===== config.mk =====
export PLATFORM = ihp-sg13g2
export DESIGN_NAME = mat_io_ctrl
export DESIGN_NICKNAME = d
export VERILOG_FILES = /design/src/rtl/mat_io_pkg.sv /design/src/rtl/mat_io_wdog.sv /design/src/rtl/mat_io_ctrl.sv
export SDC_FILE = /design/constraint.sdc
export NUM_CORES = 1
export LEC_CHECK = 0
export BUFFER_PORTS_ARGS = -buffer_cell sg13g2_buf_2
export CAP_MARGIN = 25
export CORE_MARGIN = 20
export CORE_UTILIZATION = 54
export DETAILED_ROUTE_END_ITERATION = 8
export PLACE_DENSITY = 0.85
export SLEW_MARGIN = 0
export SYNTH_ARGS = -nofsm -noshare
export SYNTH_HDL_FRONTEND = slang
export SYNTH_HIERARCHICAL = 1
export SYNTH_SLANG_ARGS = --single-unit

===== constraint.sdc =====
create_clock -name clk -period 2 [get_ports clk]
set_clock_uncertainty 0.1 [all_clocks]
set_input_delay 0.1 -clock clk [delete_from_list [all_inputs] [get_ports clk]]
set_output_delay 0.1 -clock clk [all_outputs]
set_load 0.02 [all_outputs]

===== src/rtl/mat_io_pkg.sv =====
// Shared definitions for the matrix I/O controller: state encoding, element
// geometry and the row-major packing offset used for A/B/C flat buses.
package mat_io_pkg;

  localparam int unsigned N_ELEM = 9;
  localparam int unsigned ELEM_W = 8;
  localparam int unsigned FLAT_W = N_ELEM * ELEM_W;
  localparam int unsigned OFF_W  = $clog2(FLAT_W);
  localparam int unsigned IDX_W  = 5;

  typedef enum logic [2:0] {
    S_FILL,
    S_LOAD,
    S_WAIT_LO,
    S_WAIT_HI,
    S_CAPTURE,
    S_DRAIN
  } state_t;

  // Bit offset of element i (i = 3*row + col) inside a flat 3x3 bus.
  function automatic logic [OFF_W-1:0] elem_off(input logic [3:0] i);
    return OFF_W'(i) * OFF_W'(ELEM_W);
  endfunction

endpackage


===== src/rtl/mat_io_wdog.sv =====
// Timeout watchdog: counts enabled cycles since the last clear and flags the
// cycle on which the count reaches TIMEOUT.
module mat_io_wdog #(
  parameter int unsigned TIMEOUT = 255
) (
  input  logic clk,
  input  logic Reset_n,
  input  logic clr,
  input  logic en,
  output logic expired
);

  localparam int unsigned CW = $clog2(TIMEOUT + 1);

  logic [CW-1:0] r_cnt;

  // Asserted during the TIMEOUT-th enabled cycle so the abort lands on the
  // same edge that would bring the count to TIMEOUT.
  assign expired = en && (r_cnt == CW'(TIMEOUT - 1));

  always_ff @(posedge clk or negedge Reset_n) begin
    if (!Reset_n) begin
      r_cnt <= '0;
    end else if (clr) begin
      r_cnt <= '0;
    end else if (en && !expired) begin
      r_cnt <= r_cnt + CW'(1);
    end
  end

endmodule


===== src/rtl/mat_io_ctrl.sv =====
// Streams 18 operand bytes into A/B, launches the 3x3 multiplier, waits for
// completion (with timeout) and streams the 9 result bytes back out.
module mat_io_ctrl
  import mat_io_pkg::*;
#(
  parameter int unsigned TIMEOUT = 255
) (
  input  logic              clk,
  input  logic              Reset_n,
  input  logic              in_valid,
  input  logic [ELEM_W-1:0] in_data,
  output logic              in_ready,
  output logic [FLAT_W-1:0] A_flat,
  output logic [FLAT_W-1:0] B_flat,
  output logic              mat_load,
  input  logic              mat_done,
  input  logic [FLAT_W-1:0] C_flat,
  output logic              out_valid,
  output logic [ELEM_W-1:0] out_data,
  input  logic              out_ready,
  output logic              err
);

  localparam logic [IDX_W-1:0] LAST_IN  = IDX_W'(2 * N_ELEM - 1);
  localparam logic [IDX_W-1:0] LAST_OUT = IDX_W'(N_ELEM - 1);
  localparam logic [IDX_W-1:0] IDX_B0   = IDX_W'(N_ELEM);

  state_t            r_state;
  logic [IDX_W-1:0]  r_idx;
  logic [FLAT_W-1:0] r_a;
  logic [FLAT_W-1:0] r_b;
  logic [FLAT_W-1:0] r_res;
  logic              r_in_ready;
  logic              r_mat_load;
  logic              r_out_valid;
  logic              r_err;

  logic              w_clr;
  logic              w_en;
  logic              w_expired;
  logic [3:0]        w_b_sel;

  assign w_clr   = (r_state == S_LOAD);
  assign w_en    = (r_state == S_WAIT_LO) || (r_state == S_WAIT_HI);
  assign w_b_sel = 4'(r_idx - IDX_B0);

  mat_io_wdog #(
    .TIMEOUT(TIMEOUT)
  ) u_wdog (
    .clk     (clk),
    .Reset_n (Reset_n),
    .clr     (w_clr),
    .en      (w_en),
    .expired (w_expired)
  );

  assign in_ready  = r_in_ready;
  assign mat_load  = r_mat_load;
  assign out_valid = r_out_valid;
  assign err       = r_err;
  assign A_flat    = r_a;
  assign B_flat    = r_b;
  assign out_data  = r_out_valid ? r_res[elem_off(r_idx[3:0]) +: ELEM_W] : '0;

  // Handshake flags are registered alongside the state so they read 0 while
  // reset is held and only come up on the first clock after release.
  always_ff @(posedge clk or negedge Reset_n) begin
    if (!Reset_n) begin
      r_state     <= S_FILL;
      r_idx       <= '0;
      r_a         <= '0;
      r_b         <= '0;
      r_res       <= '0;
      r_in_ready  <= 1'b0;
      r_mat_load  <= 1'b0;
      r_out_valid <= 1'b0;
      r_err       <= 1'b0;
    end else if (w_expired) begin
      r_err      <= 1'b1;
      r_state    <= S_FILL;
      r_idx      <= '0;
      r_in_ready <= 1'b1;
    end else begin
      case (r_state)
        S_FILL: begin
          r_in_ready <= 1'b1;
          if (in_valid && r_in_ready) begin
            if (r_idx < IDX_B0) begin
              r_a[elem_off(r_idx[3:0]) +: ELEM_W] <= in_data;
            end else begin
              r_b[elem_off(w_b_sel) +: ELEM_W] <= in_data;
            end
            if (r_idx == LAST_IN) begin
              r_idx      <= '0;
              r_state    <= S_LOAD;
              r_in_ready <= 1'b0;
              r_mat_load <= 1'b1;
            end else begin
              r_idx <= r_idx + IDX_W'(1);
            end
          end
        end
        S_LOAD: begin
          r_mat_load <= 1'b0;
          r_state    <= S_WAIT_LO;
        end
        S_WAIT_LO: begin
          if (!mat_done) r_state <= S_WAIT_HI;
        end
        S_WAIT_HI: begin
          if (mat_done) r_state <= S_CAPTURE;
        end
        S_CAPTURE: begin
          r_res       <= C_flat;
          r_state     <= S_DRAIN;
          r_out_valid <= 1'b1;
        end
        S_DRAIN: begin
          if (out_ready) begin
            if (r_idx == LAST_OUT) begin
              r_idx       <= '0;
              r_state     <= S_FILL;
              r_out_valid <= 1'b0;
              r_in_ready  <= 1'b1;
            end else begin
              r_idx <= r_idx + IDX_W'(1);
            end
          end
        end
        default: begin
          r_state     <= S_FILL;
          r_idx       <= '0;
          r_mat_load  <= 1'b0;
          r_out_valid <= 1'b0;
          r_in_ready  <= 1'b0;
        end
      endcase
    end
  end

endmodule


### Word level (Yosys, flattened, before mapping)

Cells that the tools add are included.

* reductions and logical operators: 18
* eq/ne operators: 19
* order comparisons: 1
* shift operators: 5
* bitwise operators: 4
* multiplexer cells: 31
* $add $sub $neg: 5

Operators with widths (count)
* $bwmux 72: 2
* $shift 8x9->72 const A: 2
* $shiftx 8x9->72: 2
* $shiftx 72x8->8: 1
* $mux 5: 5
* $mux 8: 3
* $mux 3: 7
* $ne 3x2->1 const B: 6
* $neg 7->9: 2
* $pmux 3 s6: 1
* $reduce_and 4->1: 4
* $pmux 5 s3: 1
* $reduce_or 4->1: 3
* $mux 1: 9
* $add 8x1->8 const B: 1
* $eq 8x8->1 const B: 1
* $ne 2x2->1 const B: 4
* $eq 3x2->1 const B: 2
* $eq 3x3->1 const B: 2
* $pmux 1 s3: 2
* $reduce_and 3->1: 2
* $reduce_and 6->1: 1
* $add 5x1->5 const B: 1
* $eq 5x4->1 const B: 1
* 13 further kinds: 18

* flip-flop bits (word level): 236
* input bits: 85
* word-level logic and storage cells: 93

### Logic depth before layout (Yosys ltp)

* depth after elaboration: 7
* mapped depth: 16
* gate-level depth less buffers: 10

### Modules after synthesis

Netlist, hierarchy kept.

Modules (own cells, without submodules)
* mat_io_ctrl: cells each 743, area each 17784.7 um^2, seq. area each 11169.4 um^2, instances 1
* mat_io_wdog: cells each 41, area each 714.9 um^2, seq. area each 391.9 um^2, instances 1

### Least setup slack after synthesis

OpenSTA, ideal clock, no wires.

* path type: reg-to-reg
* start point: reg r_state[2]
* end point: reg r_b[62] (netlist: B_flat[62])
* path slack: 0.183 ns
* path buffers: 5
* data required time: 1.778 ns
* library setup time: 0.122 ns
* clock period less this slack: 1.817 ns
* data arrival time: 1.595 ns
* cell stages (with the launch flop): 15
* cells stage by stage: dfrbpq_1 -> buf_1 -> inv_1 -> nand2_1 -> inv_1 -> inv_1 -> nor4_1 -> buf_4 -> or4_1 -> buf_4 -> nor2_2 -> buf_8 -> and4_1 -> buf_4 -> mux2_1

* longest elaborated chain between the ends: 5
* elaborated cells on any way between the ends: 7

RTL lines
* start: declaration: line mat_io_ctrl.sv:28 `state_t r_state;`
* start signal: assignment: line mat_io_ctrl.sv:69 `r_state <= S_FILL;`
* start signal: assignment: line mat_io_ctrl.sv:80 `r_state <= S_FILL;`
* start signal: assignment: line mat_io_ctrl.sv:95 `r_state <= S_LOAD;`
* $eq 3x2->1: line mat_io_ctrl.sv:44 `assign w_en = (r_state == S_WAIT_LO) || (r_state == S_WAIT_HI);`
* $logic_or 1x1->1 (*): line mat_io_ctrl.sv:44
* net w_en: line mat_io_ctrl.sv:39 `logic w_en;`
* $logic_and 1x1->1 (*): line mat_io_wdog.sv:19 `assign expired = en && (r_cnt == CW'(TIMEOUT - 1));`
* net w_expired: line mat_io_ctrl.sv:40 `logic w_expired;`
* $not 1->1 (no source line) (*)
* $reduce_and 4->1 (no source line) (*)
* end signal: indexed assignment: line mat_io_ctrl.sv:91 `r_b[elem_off(w_b_sel) +: ELEM_W] <= in_data;`
* end: declaration: line mat_io_ctrl.sv:31 `logic [FLAT_W-1:0] r_b;`

The timed path passes the listed nets; every way through them passes the cells marked *.
A chain may end at the register's enable or synchronous reset.

### Worst setup path after layout

* start point: reg r_state[2]
* end point: reg r_b[39] (netlist: B_flat[39])

The elaborated chain is that of the path after synthesis.

==> results_dict.tcl <==
set metrics [dict create \
    area_delta_synth_final_pct 29.7 \
    r2r-start "r_state[2]$_DFFE_PN0P_" \
    cts_tree "built" \
    grt_pass1_vias 8032 \
    worstSetupPathType "reg2reg" \
    grt_max_degree 9 \
    use_metal4_pct 0.431 \
    worst_slack_ns 0.146 \
    yosysWarnings 4 \
    metal2_usage_pct 28.7 \
    final_common_cell "buf_2" \
    startpoint_type "flop" \
    period_share_pct 92.7 \
    stdcell_count 1205 \
    port_buffers 240 \
    synth_top_area_share_pct 62.5 \
    cp_max_fo 8 \
    viasPerCell 6.49 \
    arrival_ns 1.90 \
    post-route-drc-count 0 \
    boundaryPins 241 \
    synth_area_leaders "dfrbpq_1, mux2_1, nand2_1, o21ai_1, mux4_1" \
    setup-violations-final 0 \
    post-route-min-period_ns 1.85 \
    postSynthNetCount 869 \
    antenna_found_initial 0 \
    ys.flop_type "dfrbpq_1" \
    core_um2 33500 \
    min_path_type "in2reg" \
    layout.nets 1289 \
    power.density_nw_per_um2 619 \
    vias 7820 \
    max_slew_margin_pct 78.0 \
    cts_buffers 39 \
    dpl.cell_count 1071 \
    synth.avg_cell_area_um2 23.6 \
    rows 48 \
    place_ws_ns 0.134 \
    grt_use_total_pct 11.4 \
    yosysTopAreaCell "dfrbpq_1" \
    h-tree-depth 3 \
    whs_ns 0.0462 \
    start_util_pct 55.2 \
    clkTransAtPathRegs_ns 0.03 \
    finalHoldViolations 0 \
    mostFrequentLayoutCells "buf_2, dfrbpq_1, mux2_1" \
    drive_gt1_share_pct 25.9 \
    ys_ff_latch 236 \
    dieArea_um2 50700 \
    drv_fanout 0 \
    worstMarginPinSlew_ns 0.552 \
    drt-initial-drc-count 436 \
    p_leak_uw 0.836 \
    drt_wl_total_um 44700 \
    fin_setup_tns_ns 0 \
    hp-start "out_ready" \
    cp.required_ns 2.05 \
    ys_types 34 \
    cts_sinks 236 \
    die_h_um 225 \
    worst_setup_path_end_kind "flop" \
    rsz0062_at_grt "no" \
    syn_inst 784 \
    clockRootBuffer "buf_8" \
    worstSetupStartpoint "r_state[2]$_DFFE_PN0P_" \
    maxCapViolations 0 \
    final_util_pct 71.5 \
    fmax_mhz 539 \
    tap_cells 0 \
    ant_nets 0 \
    ir_drop_uv 6830 \
    use_metal3_pct 17.6 \
    grt_first_pass_wirelength_um 65400 \
    first_pass_iters 5 \
    clockBufferDepth 3 \
    status "finished, final reports clean" \
    synth_area_um2 18500 \
    clk_latency_ns 0.29 \
    place.gp.congestion 0.588 \
    die_w_um 225 \
    overflow 0 \
    dp_hpwl_um 31000 \
    top_usage_layer "Metal2" \
    yosysSeqAreaShare_pct 62.5 \
    diodes 0 \
    avgRoutedWirePerCell_um 37.1 \
    drv_slew 0 \
]
[critical path: stages (launching register included)]
cell and delay (ns):
dfrbpq_1 0.17, inv_1 0.05, nand2_1 0.10, inv_1 0.06, inv_1 0.05, nor4_1 0.21, or4_1 0.19, nor2_2 0.07
buf_1 0.14, nand4_1 0.08, buf_2 0.13, buf_1 0.20, nand2_1 0.11, o21ai_1 0.06
[stage by stage]
| stage | power (uW) | area, um^2 |
|---|---|---|
| floorplan | 9890 | 18500 |
| global placement | 10500 | 20900 |
| detailed placement | 10600 | 20900 |
| CTS | 14700 | 23900 |
| global route | 15300 | 24000 |
| finish | 14800 | 24000 |
[cells in the mapped netlist, types with 3 or more instances]
cell type / n
a21o_1: 6
a21oi_1: 20
a221oi_1: 3
and2_1: 3
buf_1: 34
buf_2: 14
buf_4: 14
dfrbpq_1: 236
inv_1: 7
mux2_1: 161
mux4_1: 16
nand2_1: 100
nand2b_1: 4
nand3_1: 13
nand3b_1: 3
nand4_1: 9
nor2_1: 15
nor2b_1: 15
nor3_1: 7
nor4_1: 3
o21ai_1: 72
or2_1: 4
or3_1: 4
xnor2_1: 6
[layout make-up]
class                      count  area, um^2
timing repair buffer         444        4510
inverter                       7        38.1
fill                        1242        9540
clock inverter                 1        10.9
clock buffer                  41        1660
sequential                   236       11600
multi-input combinational    476        6210
[layer usage]
metal	wire length (um)	up-vias
Metal1	-	3788
Metal2	23100	3798
Metal3	19900	232
Metal4	1740	2
Metal5	0	-
[kinds of logic after synthesis]
group | count (synthesis) | share of synthesized area (%)
buffers and inverters | 72 | 3.94
AOI/OAI and AO/OA | 101 | 5.16
DFF | 236 | 62.5
xor gates and xnor gates | 8 | 0.628
muxes | 177 | 19.1
and+or+nand+nor | 190 | 8.69
[registers in the layout, summed over array words and instances (netlist names)]
signal	count
r_res	72
r_idx	5
mat_load	1
B_flat	72
err	1
A_flat	72
u_wdog/r_cnt	8
in_ready	1
out_valid	1
r_state	3
[path summary, 6_finish.rpt]
kind,to,slack [ns],depth (start not counted)
max in group asynchronous,A_flat[68]$_DFFE_PN0P_,0.80,5
max,B_flat[39]$_DFFE_PN0P_,0.15,13
max reg2reg,B_flat[39]$_DFFE_PN0P_,0.15,13
min,r_state[0]$_DFFE_PN0P_,0.05,4
min reg2reg,A_flat[41]$_DFFE_PN0P_,0.18,2
min in group asynchronous,r_res[6]$_DFFE_PN0P_,0.34,2
[report_power, final]
group | total [uW] | internal (uW) | switching, uW
sequential | 8160 | 7740 | 422
clock | 4040 | 2660 | 1390
combinational | 2630 | 1380 | 1250
total | 14800 | 11800 | 3060
[what timing repair did]
| item | in CTS | in global routing |
|---|---|---|
| resized for setup | 0 | 7 |
| endpoints found under the hold margin | 110 | 0 |
| setup endpoints to repair | 0 | 29 |
| setup buffers | 0 | 11 |
| hold buffers | 82 | 0 |
No activity file was read; power rests on OpenSTA's default activity.
